**src/rtl/tree_pkg.sv**
```systemverilog
// Shared types for the node tree walker: node word layout, command and FSM encodings.
package tree_pkg;

  localparam int unsigned TREE_ID_W      = 8;
  localparam int unsigned TREE_ADDR_W    = 6;
  localparam int unsigned TREE_CNT_W     = 3;
  localparam int unsigned TREE_PAYLOAD_W = 16;

  // Packed LSB-first: field_id sits in the low bits, payload in the high bits.
  typedef struct packed {
    logic [TREE_PAYLOAD_W-1:0] payload;
    logic [TREE_CNT_W-1:0]     child_cnt;
    logic [TREE_ADDR_W-1:0]    first_child;
    logic [TREE_ID_W-1:0]      field_id;
  } node_word_t;

  typedef enum logic {
    LOOKUP = 1'b0,
    ASCEND = 1'b1
  } walker_op_e;

  typedef enum logic [2:0] {
    INIT,
    INIT_WAIT,
    IDLE,
    SCAN,
    CMP,
    ASC_RD,
    ASC_WAIT,
    RESP
  } walker_state_e;

  localparam node_word_t NODE_NULL = '0;

endpackage

```
**src/rtl/node_tree_stack.sv**
```systemverilog
// LIFO of ancestor node addresses; push and pop must never be asserted together.
module node_tree_stack #(
  parameter int unsigned WIDTH = 6,
  parameter int unsigned DEPTH = 8
) (
  input  logic             clk_i,
  input  logic             reset_i,
  input  logic             push_i,
  input  logic             pop_i,
  input  logic [WIDTH-1:0] data_i,
  output logic [WIDTH-1:0] top_o,
  output logic             full_o,
  output logic             empty_o
);

  localparam int unsigned PTR_W = (DEPTH > 1) ? $clog2(DEPTH) : 1;
  localparam int unsigned CW    = $clog2(DEPTH + 1);

  logic [WIDTH-1:0] mem_q [DEPTH];
  logic [CW-1:0]    cnt_q, cnt_d;
  logic [PTR_W-1:0] wr_ptr, rd_ptr;

  assign wr_ptr  = PTR_W'(cnt_q);
  assign rd_ptr  = PTR_W'(cnt_q - CW'(1));
  assign full_o  = (cnt_q == CW'(DEPTH));
  assign empty_o = (cnt_q == '0);
  assign top_o   = mem_q[rd_ptr];

  always_comb begin
    cnt_d = cnt_q;
    if (push_i && !full_o) begin
      cnt_d = cnt_q + CW'(1);
    end else if (pop_i && !empty_o) begin
      cnt_d = cnt_q - CW'(1);
    end
  end

  always_ff @(posedge clk_i) begin
    if (!reset_i) begin
      cnt_q <= '0;
    end else begin
      cnt_q <= cnt_d;
    end
  end

  always_ff @(posedge clk_i) begin
    if (push_i && !full_o) begin
      mem_q[wr_ptr] <= data_i;
    end
  end

endmodule

```
**src/rtl/node_tree_walker.sv**
```systemverilog
// Field-identifier tree walker over external synchronous node memory with ancestor stack.
// Optional NODE_TREE_WALKER_STATS_EN adds saturating lookup/miss counters.
module node_tree_walker
  import tree_pkg::*;
#(
  parameter int unsigned ID_W      = 8,
  parameter int unsigned ADDR_W    = 6,
  parameter int unsigned CNT_W     = 3,
  parameter int unsigned PAYLOAD_W = 16,
  parameter int unsigned MAX_DEPTH = 8,
  localparam int unsigned NODE_W   = ID_W + ADDR_W + CNT_W + PAYLOAD_W,
  localparam int unsigned DEPTH_W  = (MAX_DEPTH > 1) ? $clog2(MAX_DEPTH) : 1
) (
  input  logic              clk_i,
  input  logic              reset_i,
  input  logic              cmd_valid_i,
  output logic              cmd_rdy_o,
  input  logic              cmd_op_i,
  input  logic [ID_W-1:0]   field_id_i,
  output logic              mem_rd_en_o,
  output logic [ADDR_W-1:0] mem_rd_addr_o,
  input  logic [NODE_W-1:0] mem_rd_data_i,
  output logic              node_valid_o,
  input  logic              node_rdy_i,
  output logic [NODE_W-1:0] node_o,
  output logic [ADDR_W-1:0] node_addr_o,
  output logic              node_miss_o,
  output logic [DEPTH_W-1:0] depth_o,
  output logic              err_o
`ifdef NODE_TREE_WALKER_STATS_EN
  ,
  output logic [15:0]       lookup_cnt_o,
  output logic [15:0]       miss_cnt_o
`endif
);

  localparam logic [DEPTH_W-1:0] DEPTH_MAX = DEPTH_W'(MAX_DEPTH - 1);

  walker_state_e state_q, state_d;
  logic [CNT_W-1:0]   k_q, k_d, cnt_q, cnt_d;
  logic [ID_W-1:0]    fid_q, fid_d;
  logic [ADDR_W-1:0]  fc_q, fc_d, parent_q, parent_d;
  logic [DEPTH_W-1:0] depth_q, depth_d;
  logic [NODE_W-1:0]  resp_word_q, resp_word_d;
  logic [ADDR_W-1:0]  resp_addr_q, resp_addr_d;
  logic               resp_miss_q, resp_miss_d;
  logic               resp_lookup_q, resp_lookup_d;
  logic               err_q, err_d, err_now;
  logic               push, pop, rd_en;
  logic [ADDR_W-1:0]  rd_addr, scan_addr, stk_top;
  logic               stk_full, stk_empty;

  logic [ID_W-1:0]    rd_id;
  logic [ADDR_W-1:0]  rd_fc, resp_fc;
  logic [CNT_W-1:0]   rd_cnt, resp_cnt;

  assign rd_id     = mem_rd_data_i[ID_W-1:0];
  assign rd_fc     = mem_rd_data_i[ID_W +: ADDR_W];
  assign rd_cnt    = mem_rd_data_i[ID_W+ADDR_W +: CNT_W];
  assign resp_fc   = resp_word_q[ID_W +: ADDR_W];
  assign resp_cnt  = resp_word_q[ID_W+ADDR_W +: CNT_W];
  assign scan_addr = fc_q + ADDR_W'(k_q);

  node_tree_stack #(
    .WIDTH (ADDR_W),
    .DEPTH (MAX_DEPTH)
  ) u_stack (
    .clk_i   (clk_i),
    .reset_i (reset_i),
    .push_i  (push),
    .pop_i   (pop),
    .data_i  (parent_q),
    .top_o   (stk_top),
    .full_o  (stk_full),
    .empty_o (stk_empty)
  );

  always_comb begin
    state_d       = state_q;
    k_d           = k_q;
    fid_d         = fid_q;
    fc_d          = fc_q;
    cnt_d         = cnt_q;
    parent_d      = parent_q;
    depth_d       = depth_q;
    resp_word_d   = resp_word_q;
    resp_addr_d   = resp_addr_q;
    resp_miss_d   = resp_miss_q;
    resp_lookup_d = resp_lookup_q;
    err_d         = 1'b0;
    err_now       = 1'b0;
    push          = 1'b0;
    pop           = 1'b0;
    rd_en         = 1'b0;
    rd_addr       = '0;
    case (state_q)
      INIT: begin
        rd_en   = 1'b1;
        state_d = INIT_WAIT;
      end
      INIT_WAIT: begin
        fc_d    = rd_fc;
        cnt_d   = rd_cnt;
        state_d = IDLE;
      end
      IDLE: begin
        if (cmd_valid_i) begin
          if (walker_op_e'(cmd_op_i) == LOOKUP) begin
            fid_d   = field_id_i;
            k_d     = '0;
            state_d = SCAN;
          end else if (stk_empty) begin
            resp_word_d   = '0;
            resp_addr_d   = '0;
            resp_miss_d   = 1'b1;
            resp_lookup_d = 1'b0;
            err_d         = 1'b1;
            state_d       = RESP;
          end else begin
            pop      = 1'b1;
            parent_d = stk_top;
            depth_d  = depth_q - DEPTH_W'(1);
            state_d  = ASC_RD;
          end
        end
      end
      SCAN: begin
        if (k_q == cnt_q) begin
          resp_word_d   = '0;
          resp_addr_d   = '0;
          resp_miss_d   = 1'b1;
          resp_lookup_d = 1'b1;
          state_d       = RESP;
        end else begin
          rd_en   = 1'b1;
          rd_addr = scan_addr;
          state_d = CMP;
        end
      end
      CMP: begin
        if (rd_id == fid_q) begin
          resp_word_d   = mem_rd_data_i;
          resp_addr_d   = scan_addr;
          resp_miss_d   = 1'b0;
          resp_lookup_d = 1'b1;
          state_d       = RESP;
        end else begin
          k_d     = k_q + CNT_W'(1);
          state_d = SCAN;
        end
      end
      ASC_RD: begin
        rd_en   = 1'b1;
        rd_addr = parent_q;
        state_d = ASC_WAIT;
      end
      ASC_WAIT: begin
        fc_d          = rd_fc;
        cnt_d         = rd_cnt;
        resp_word_d   = mem_rd_data_i;
        resp_addr_d   = parent_q;
        resp_miss_d   = 1'b0;
        resp_lookup_d = 1'b0;
        state_d       = RESP;
      end
      RESP: begin
        if (node_rdy_i) begin
          state_d = IDLE;
          // Only a lookup hit on a node with children moves the parent pointer down.
          if (resp_lookup_q && !resp_miss_q && (resp_cnt != '0)) begin
            if (depth_q == DEPTH_MAX || stk_full) begin
              err_now = 1'b1;
            end else begin
              push     = 1'b1;
              parent_d = resp_addr_q;
              fc_d     = resp_fc;
              cnt_d    = resp_cnt;
              depth_d  = depth_q + DEPTH_W'(1);
            end
          end
        end
      end
      default: state_d = INIT;
    endcase
  end

  always_ff @(posedge clk_i) begin
    if (!reset_i) begin
      state_q       <= INIT;
      k_q           <= '0;
      fid_q         <= '0;
      fc_q          <= '0;
      cnt_q         <= '0;
      parent_q      <= '0;
      depth_q       <= '0;
      resp_word_q   <= '0;
      resp_addr_q   <= '0;
      resp_miss_q   <= 1'b0;
      resp_lookup_q <= 1'b0;
      err_q         <= 1'b0;
    end else begin
      state_q       <= state_d;
      k_q           <= k_d;
      fid_q         <= fid_d;
      fc_q          <= fc_d;
      cnt_q         <= cnt_d;
      parent_q      <= parent_d;
      depth_q       <= depth_d;
      resp_word_q   <= resp_word_d;
      resp_addr_q   <= resp_addr_d;
      resp_miss_q   <= resp_miss_d;
      resp_lookup_q <= resp_lookup_d;
      err_q         <= err_d;
    end
  end

  // INIT is also the state held during reset, so the read strobe is masked until release.
  assign mem_rd_en_o   = rd_en & reset_i;
  assign mem_rd_addr_o = rd_addr;
  assign cmd_rdy_o     = (state_q == IDLE);
  assign node_valid_o  = (state_q == RESP);
  assign node_o        = resp_word_q;
  assign node_addr_o   = resp_addr_q;
  assign node_miss_o   = resp_miss_q;
  assign depth_o       = depth_q;
  assign err_o         = err_q | err_now;

`ifdef NODE_TREE_WALKER_STATS_EN
  logic [15:0] lookup_cnt_q, miss_cnt_q;
  logic        lookup_acc, miss_hs;

  assign lookup_acc = (state_q == IDLE) && cmd_valid_i && (walker_op_e'(cmd_op_i) == LOOKUP);
  assign miss_hs    = (state_q == RESP) && node_rdy_i && resp_miss_q;

  always_ff @(posedge clk_i) begin
    if (!reset_i) begin
      lookup_cnt_q <= '0;
      miss_cnt_q   <= '0;
    end else begin
      if (lookup_acc && (lookup_cnt_q != '1)) lookup_cnt_q <= lookup_cnt_q + 16'd1;
      if (miss_hs && (miss_cnt_q != '1))      miss_cnt_q   <= miss_cnt_q + 16'd1;
    end
  end

  assign lookup_cnt_o = lookup_cnt_q;
  assign miss_cnt_o   = miss_cnt_q;
`endif

endmodule
```
**config.mk**
```make
export PLATFORM = asap7
export DESIGN_NAME = node_tree_walker
export DESIGN_NICKNAME = d
export VERILOG_FILES = /design/src/rtl/tree_pkg.sv /design/src/rtl/node_tree_stack.sv /design/src/rtl/node_tree_walker.sv
export SDC_FILE = /design/constraint.sdc
export NUM_CORES = 1
export LEC_CHECK = 0
export BUFFER_PORTS_ARGS = -buffer_cell BUFx4_ASAP7_75t_R
export CELL_PAD_IN_SITES_DETAIL_PLACEMENT = 1
export CELL_PAD_IN_SITES_GLOBAL_PLACEMENT = 2
export CORE_MARGIN = 1.2
export CORE_UTILIZATION = 35
export CORNER = BC
export CTS_CLUSTER_SIZE = 24
export DETAILED_ROUTE_END_ITERATION = 8
export PLACE_DENSITY_LB_ADDON = 0.1
export SETUP_SLACK_MARGIN = 20.0
export SLEW_MARGIN = 20
export SYNTH_ARGS = -nofsm -noshare
export SYNTH_HDL_FRONTEND = slang
export SYNTH_HIERARCHICAL = 1
export SYNTH_MINIMUM_KEEP_SIZE = 0
export SYNTH_SLANG_ARGS = --single-unit
```
**constraint.sdc**
```tcl
# times in ps, capacitances in fF
create_clock -name clk_i -period 250 [get_ports clk_i]
set_input_delay 0 -clock clk_i [delete_from_list [all_inputs] [get_ports clk_i]]
set_output_delay 0 -clock clk_i [all_outputs]
set_load 5 [all_outputs]
```
==> metrics.cfg, run 1 <==
[yosys]
yosysSeqAreaShare = 0.360
yosys-top-cells-count = DFFHQNx1 (126), OA21x2 (104), INVx1 (84)
synthArstFlopShare = 0
yosysTopAreaCellShare = 0.360
synth_comb_area_leader = compound AO/OA/AOI/OAI gates
yosysWarnings = 33
synth_area_um2 = 102
synth_xor_area_frac = 0.0330
synth.net_count = 852
synth-simple-area-share = 0.208
syn_inst = 805
yosysMostFrequentCell = DFFHQNx1
synth_compound_area_frac = 0.298
synth.distinct_cells = 43
synth_fa_ha_area_frac = 0.00200
yosysTopAreaCell = DFFHQNx1
synth_seq_cells = 126
synth_flop_cell = DFFHQNx1
synth.top_cells.by_area = DFFHQNx1 (36%), OA21x2 (10%), AO21x1 (6.9%), OA211x2 (6.1%), NAND2x1 (5.4%)
avgSynthCellArea_um2 = 0.127

[status]
status = complete, no violations

[setup_path]
slowest_delay_ps = 49
cp-start-kind = register
reg2regPathDepth = 7
crit_type = register to register
cp_cell_sequence = BUFx4f, INVx1, OR3x1, AO21x1, BUFx6f, OA211x2, AOI221x1
cpMaxStageDelayCell = OA211x2
arrival_ps = 292
cp-end-kind = register
regToRegEndpoint = node_addr_o[3]
regToRegStartpoint = state_q[0]
cp_max_fo = 42
required_ps = 297
r2r_slack_ps = 5

[placement]
dpl-instance-area_um2 = 113
io_buffer_count = 98
place.gp.congestion = 0.543
dp_hpwl_um = 1850
place_ws_ps = 9.97

[floorplanning]
die_h_um = 19.5
fp.dieW_um = 19.5
num_io_pins = 99
core_area_um2 = 285
die_area_um2 = 379
rows = 62
initial_utilization = 0.358

[sta]
maxSlewViolCount = 0
rsz0062_at_grt = yes
fin_setup_tns_ps = 0
setup_viol = 0
skew_ps = 4.16
relSlewSlack = 0.492
fin_ws_ps = 5.10
period_share = 0.980
finalHoldViolCount = 0
final.min_clock_period_ps = 245
tightest_slew_ps = 162
max_freq_mhz = 4080
whs_ps = 2.54

[detailed_routing]
wl_um = 2900
antenna_left = 0
drt_pass1_iterations = 4
dr_total_vias = 8487
drt-vias-per-instance = 7.00
remaining_drc_errors = 0
drt_iter0_markers = 126
detail_route.wl_per_cell_um = 2.39

[final_layout]
nFillCells = 1918
insertedDiodeCount = 0
final_area_um2 = 135
multiInputGateArea_um2 = 55.8
nNetsFinal = 1122
syn2layout_area_growth_pct = 32.2
seqCellArea_um2 = 36.8
drive_above_1_share = 0.530

[job]
drv_cap = 0

[worst_hold_path]
hold_end = node_o[28]
min_path_type = input port to register
holdPathStages = 6
hold_path.startpoint = mem_rd_data_i[28]

[global_routing]
grt_pass1_vias = 8111
grt_max_degree = 78
grt_overflow = 0
grt_usage = 0.0889
grt_pass1_wl_um = 4350

[clocking]
cts.sinks = 126
insertion_delay_ps = 63
htreeDepth = 4
cts_tree = done
clock_path_buffers = 2
clockRootBuffer = BUFx4
numCtsBuffers = 17
clk_pin_slew_worst_paths_ps = 14

[pwr]
intPower_mw = 2.06
p_leak_nw = 102
p_comb_frac = 0.355
powerDensity_nw_per_um2 = 22700
p_switching_uw = 996
clkPwrFrac = 0.332
p_sw_frac = 0.325
vdd_ir_drop_max_uv = 6680
seqPwrFrac = 0.313
report.power.total_mw = 3.06

==> registers in the layout, indices dropped and copies added, names as in the netlist <==
name / cells
fc_q: 6
u_stack/cnt_q: 4
node_addr_o: 6
fid_q: 8
node_o: 33
state_q: 3
k_q: 3
node_miss_o: 1
depth_o: 3
err_q: 1
parent_q: 6
cnt_q: 3
resp_lookup_q: 1
u_stack/mem_q: 48
==> metal layers <==
layer,vias up,track usage,routed length [um]
M5,0,0.0188,70
M6,0,0,0
M4,66,0.0225,178
M1,3341,-,-
M3,367,0.178,1380
M7,-,0,0
M2,4713,0.211,1270
==> stage by stage <==
stage / util / instances
after floorplan: - / 805
after global placement: 0.396 / 997
after detailed placement: 0.396 / 997
after CTS: 0.464 / 1188
after global routing: 0.474 / 1212
final: 0.474 / 1212
==> worst max path at each step <==
stage                           startpoint                   to  depth (start not counted)
after floorplan           u_stack/cnt_q[1]  u_stack/mem_q[7][1]                         12
after global placement    u_stack/cnt_q[1]           node_o[32]                          8
after detailed placement  u_stack/cnt_q[1]           node_o[32]                          8
after CTS                           k_q[0]     mem_rd_addr_o[2]                          7
after global routing            state_q[0]       node_addr_o[3]                          7
final                           state_q[0]       node_addr_o[3]                          7
==> worst max-delay path, delay by kind of cell (launching register included) <==
| kind | cells | cell delay, ps |
|---|---|---|
| AO/OA/AOI/OAI | 3 | 79 |
| flip-flops | 1 | 40 |
| buffers and inverters | 3 | 60 |
| AND/OR/NAND/NOR | 1 | 28 |
==> cells in the final DEF, fill, tap and decap left out, types with 5 or more instances in the layout <==
| master | count |
|---|---|
| BUFx10 | 17 |
| OAI21x1 | 8 |
| INVx3 | 5 |
| OA211x2 | 53 |
| XNOR2x2 | 11 |
| AND3x1 | 14 |
| DFFHQNx1 | 125 |
| AOI21x1 | 5 |
| OAI22x1 | 8 |
| BUFx4 | 92 |
| NOR2x1 | 36 |
| OR2x2 | 9 |
| OR4x1 | 7 |
| OR3x1 | 18 |
| INVx1 | 81 |
| AO21x1 | 80 |
| OA21x2 | 104 |
| BUFx6f | 27 |
| AND4x1 | 44 |
| AOI211x1 | 5 |
| BUFx2 | 146 |
| BUFx3 | 47 |
| AND2x2 | 18 |
| NAND2x1 | 63 |
| XOR2x2 | 10 |
==> what timing repair did <==
item	4_1_cts	5_1_grt
gates cloned	1	7
resized for setup	22	25
setup buffers	18	16
endpoints found under the setup margin	52	95
hold buffers	140	1
hold endpoints to repair	58	1
pin swaps	6	27
==> final cells by class <==
class                      instances  area share
clock buffer                      25      0.0416
clock inverter                     7     0.00638
inverter                          87      0.0293
multi-input combinational        531       0.414
sequential                       126       0.273
tap                              124      0.0268
timing repair buffer             312       0.210
==> power groups by stage <==
stage          Clock, mW  Sequential (mW)  Combinational (mW)
2_1_floorplan          0            0.976               0.770
3_3_place_gp           0            0.981               0.932
3_5_place_dp           0            0.982               0.938
4_1_cts             1.02            0.958                1.03
5_1_grt             1.05            0.961                1.13
6_report            1.02            0.957                1.09
==> logic make-up (layout without fill, tap and decap cells) <==
| logic type | after synthesis | after routing |
|---|---|---|
| AO/OA/AOI/OAI | 281 | 281 |
| XOR/XNOR | 21 | 21 |
| adder cells (fa/ha/maj) | 1 | 1 |
| buffers and inverters | 151 | 431 |
| flip-flops | 126 | 126 |
| AND/OR/NAND/NOR | 225 | 228 |
No activity file was read; power rests on OpenSTA's default activity.
==> inputs of run 2 (changes only) <==
CORE_UTILIZATION = 38   (was 35)
SLEW_MARGIN = 30   (was 20)
clock period = 249 ps   (was 250 ps; I/O delays follow)
==> run 2 against run 1 <==
Against the previous run:
- largest cell class unchanged
- clock skew increased by 2.0 ps
- via count increased by 0.42%
- first-iteration DRC count increased by 11%
- clock power increased by 6%
- critical endpoint is now mem_rd_addr_o[4]
- clock-buffer cell count increased by 4
- non-clock buffer count decreased by 1
- highest routed layer unchanged
==> metrics.cfg, run 2 (synthesized netlist as in run 1, its figures left out) <==
[floorplanning]
initial_utilization = 0.386
fp.dieW_um = 18.8
die_area_um2 = 353
rows = 60
core_area_um2 = 264
num_io_pins = 99
die_h_um = 18.8

[setup_path]
cp-end-kind = primary output
cp-start-kind = register
cp_top_family = compound AO/OA/AOI/OAI gates
cp_max_fo = 5
path_buf_inv = 2
required_ps = 249
cp_cell_sequence = BUFx6f, OA221x2, AOI211x1, XNOR2x2, AO32x1, BUFx6f
cpMaxStageDelayCell = DFFHQNx1
crit_type = register to primary output
crit_top_cell = BUFx6f
arrival_ps = 239
slowest_delay_ps = 43

[sta]
relSlewSlack = 0.548
finalHoldViolCount = 0
maxSlewViolCount = 0
whs_ps = 4.30
rsz0062_at_grt = yes
max_freq_mhz = 4190
final.min_clock_period_ps = 239
period_share = 0.959
fin_ws_ps = 10.3
skew_ps = 6.14
setup_viol = 0
tightest_slew_ps = 145

[pwr]
report.power.total_mw = 3.18
p_leak_nw = 104
vdd_ir_drop_max_uv = 9310
powerDensity_nw_per_um2 = 23300

[detailed_routing]
remaining_drc_errors = 0
wl_m3_um = 1520
wl_um = 2880
drt_pass1_iterations = 4
wl_m4_um = 160
drt_iter0_markers = 140
antenna_left = 0
dr_total_vias = 8523
wl_m2_um = 1110
drt-vias-per-instance = 7.07
detail_route.wl_per_cell_um = 2.39

[final_layout]
largest_register_ffs = 48
post-route-util = 0.517
largest_register = u_stack/mem_q
nNetsFinal = 1120
syn2layout_area_growth_pct = 33.8
insertedDiodeCount = 0
fin_cells = 1205
nFillCells = 1806
layout_common_cells = BUFx2 (147), DFFHQNx1 (125), OA21x2 (104)
drive_above_1_share = 0.547
final_common_cell = BUFx2

[status]
status = complete, no violations

[worst_hold_path]
min_path_type = input port to register

[global_routing]
grt_overflow = 0
grt_pass1_wl_um = 4320
grt_usage = 0.0968
grt_pass1_vias = 8282
grt_max_degree = 78

[placement]
place.gp.congestion = 0.568
dp_hpwl_um = 1880
io_buffer_count = 98
place_ws_ps = 10.0
dp.cells = 995

[clocking]
clock_path_buffers = 2
cts.sinks = 126
cts_tree = done
clk_pin_slew_worst_paths_ps = 12
clockRootBuffer = BUFx4
numCtsBuffers = 17
htreeDepth = 4
insertion_delay_ps = 63

[job]
drv_cap = 0

[run 2: changes by cell type in the layout (fill, tap and decap cells not counted), moves of 3 or more]
cell,change
BUFx12,+3
BUFx12f,+5
NAND2x2,+16
BUFx3,-7
NAND2x1,-16
BUFx4f,+4
[run 2: per-stage QoR]
stage | setup TNS [ps] | area [um2]
after detailed placement | 0 | 113
final | 0 | 136
after global placement | 0 | 113
after floorplan | -261 | 102
after CTS | 0 | 131
after global routing | 0 | 136
[run 2: cell type report]
type                    instances  area (um2)  area share
flip-flops and latches        126        36.8       0.269
well taps                     120        3.50      0.0256
inverters                      87        3.99      0.0293
clock inverters                 2       0.190     0.00139
multi-input cells             530        56.7       0.416
clock buffers                  29        6.47      0.0474
repair buffers                311        28.8       0.211
[run 2: final timing paths]
path / from / to / slack (ps) / cells past startpoint
worst min-delay path: mem_rd_data_i[26] / node_o[26] / 4 / 6
worst max register to register: u_stack/cnt_q[2] / u_stack/mem_q[7][5] / 11 / 9
worst max-delay path: k_q[0] / mem_rd_addr_o[4] / 10 / 6
worst min register to register: resp_lookup_q / resp_lookup_q / 44 / 1
[run 2: power by group]
| group | switching (mW) | leakage (nW) | total (mW) | internal, mW |
|---|---|---|---|---|
| clock network | 0.338 | 6.40 | 1.08 | 0.738 |
| logic | 0.589 | 78.7 | 1.14 | 0.554 |
| registers | 0.0638 | 18.8 | 0.965 | 0.901 |
[run 2: layer usage]
metal	vias up	track usage	part of all wire
M1	3333	-	-
M2	4716	0.206	0.38
M3	381	0.213	0.53
M4	93	0.0249	0.056
M5	0	0.0224	0.033
M6	0	0	0
M7	-	0	0
[run 2: worst register-to-register path, stage by stage, from the launching register on]
cell and delay, ps:
DFFHQNx1 42, AND3x4 25, AND2x4 15, OR5x1 31, NOR2x1 18, INVx2 14
OR4x1 34, BUFx6f 22, NAND2x1 12, OA21x2 17
[run 2: repair_timing]
item	CTS	global route
resized for setup	21	61
setup buffers	8	18
cloned	3	8
setup endpoints to repair	33	96
endpoints found under the hold margin	61	0
pin swaps	9	43
hold buffers	142	0
==> inputs of run 3 (changes only) <==
==> constraint.sdc (replaced) <==
# times in ps, capacitances in fF
create_clock -name clk_i -period 249 [get_ports clk_i]
set_input_delay 49.8 -clock clk_i [delete_from_list [all_inputs] [get_ports clk_i]]
set_output_delay 49.8 -clock clk_i [all_outputs]
set_load 5 [all_outputs]
==> run 3 against run 2 <==
Against the previous run:
- the flow now finishes with violations (negative setup slack)
- critical path depth unchanged
- final cell count shrank 11%
- register-to-register slack better by 3 ps
- sequential power about the same
- hold slack better by 6.9 ps
- design area shrank 7.7%
- sequential share of layout area up 2.3 points
- global-route usage fell by 0.76 points
- die area stayed put
- flip-flop and latch count unchanged
==> metrics.cfg, run 3 (synthesized netlist as in run 1, its figures left out) <==
[global_routing]
grt_overflow = 0
grt_max_degree = 58
grt_pass1_vias = 7610
grt_usage = 0.0891
grt_pass1_wl_um = 3970

[detailed_routing]
drt_iter0_markers = 146
remaining_drc_errors = 0
wl_um = 2690
dr_total_vias = 7834
antenna_left = 0
drt_pass1_iterations = 4
detail_route.wl_per_cell_um = 2.50
drt-vias-per-instance = 7.28

[sta]
relSlewSlack = 0.755
skew_ps = 4.73
finalHoldViolCount = 0
whs_ps = 11.2
rsz0062_at_grt = yes
maxSlewViolCount = 0
period_share = 1.14
setup_viol = 8
max_freq_mhz = 3530
final.min_clock_period_ps = 283
tightest_slew_ps = 78.5
fin_ws_ps = -34.2

[placement]
io_buffer_count = 98
place.gp.congestion = 0.585
dp.cells = 1003
dp_hpwl_um = 1890

[status]
status = finished, violations left
violations = negative setup slack

[final_layout]
final_common_cell = DFFHQNx1
fin_cells = 1076
post-route-util = 0.477
largest_register_ffs = 48
nNetsFinal = 990
seqCellArea_um2 = 36.8
multiInputGateArea_um2 = 56.1
syn2layout_area_growth_pct = 23.5
drive_above_1_share = 0.483
insertedDiodeCount = 0
nFillCells = 1703
largest_register = u_stack/mem_q
layout_common_cells = DFFHQNx1 (121), OA21x2 (104), BUFx4 (89)

[clocking]
numCtsBuffers = 17
cts_hold_buffers = 0
cts_tree = done
insertion_delay_ps = 62
clockRootBuffer = BUFx4
htreeDepth = 4
cts.sinks = 126
clk_pin_slew_worst_paths_ps = 12
clock_path_buffers = 2

[worst_hold_path]
min_path_type = input port to register
hold_end = err_q
holdPathStages = 2
hold_path.startpoint = cmd_valid_i

[job]
drv_cap = 0

[setup_path]
regToRegEndpoint = u_stack/mem_q[7][0]
crit_type = register to primary output
cp-start-kind = register
arrival_ps = 233
regToRegStartpoint = u_stack/cnt_q[0]
cp_max_fo = 6
required_ps = 199
r2r_slack_ps = 15
cp-end-kind = primary output
reg2regPathDepth = 9

[floorplanning]
die_h_um = 18.8
num_io_pins = 99
core_area_um2 = 264
initial_utilization = 0.386
rows = 60
fp.dieW_um = 18.8
die_area_um2 = 353

[pwr]
powerDensity_nw_per_um2 = 24400
p_leak_nw = 97.0
vdd_ir_drop_max_uv = 7360

[run 3: cell count changes in the layout (fill, tap and decap cells not counted), moves of 2 or more]
cell	before	now
BUFx2	147	3
BUFx3	40	59
NAND2x1	47	55
NAND2x2	19	11
BUFx12f	5	0
BUFx4	93	89
BUFx4f	6	2
BUFx6f	25	29
DFFHQNx1	125	121
DFFHQNx2	1	5
INVx2	2	5
INVx5	0	3
BUFx12	4	2
[run 3: area by class of cell]
| cell class | count | share of cell area |
|---|---|---|
| sequential | 126 | 0.292 |
| clock buffer | 25 | 0.0455 |
| multi-input combinational | 530 | 0.445 |
| clock inverter | 7 | 0.00672 |
| tap | 120 | 0.0278 |
| timing repair buffer | 181 | 0.151 |
| inverter | 87 | 0.0316 |
[run 3: power breakdown]
part           total [mW]  internal (mW)  switching, mW
clock network        1.03          0.674          0.355
registers           0.965          0.902         0.0621
logic                1.08          0.513          0.567
total                3.07           2.09          0.985
[run 3: per-layer routing]
layer,GRT usage,wire [um],vias to the layer above,part of all wire
M7,0,0,-,0
M6,0,0,0,0
M5,0.0230,83,0,0.031
M4,0.0201,131,88,0.049
M3,0.194,1410,313,0.52
M2,0.193,1070,4359,0.40
M1,-,-,3074,-
[run 3: metrics by stage]
step	setup slack (ps)	TNS, ps	power [mW]	cell area, um2
6_report	-34.2	-231	3.07	126
5_1_grt	-42.3	-294	3.16	126
4_1_cts	-40.2	-257	3.01	123
3_5_place_dp	12.0	0	1.94	114
3_3_place_gp	13.4	0	1.93	114
2_1_floorplan	-16.0	-261	1.76	102
[run 3: timing repair]
item / CTS / global route
setup buffers: 16 / 19
endpoints found under the hold margin: 0 / 0
gates cloned: 0 / 6
gates resized for setup: 32 / 38
endpoints found under the setup margin: 15 / 68
pin swaps: 17 / 83
[run 3: worst max path at each step]
stage	from	end	slack, ps	cells after the start
global placement	k_q[2]	mem_rd_addr_o[4]	13	6
floorplan	u_stack/cnt_q[1]	u_stack/mem_q[7][1]	-16	12
detailed placement	k_q[2]	mem_rd_addr_o[4]	12	6
CTS	k_q[0]	mem_rd_addr_o[4]	-40	5
finish	k_q[2]	mem_rd_addr_o[4]	-34	6
global route	k_q[2]	mem_rd_addr_o[4]	-42	6
[run 3: worst max-delay path, stage by stage, from the launching register on]
cell and delay (ps):
DFFHQNx2 52, BUFx6f 18, AO21x1 16, AOI211x1 15
XNOR2x2 28, AO32x2 27, BUFx6f 15
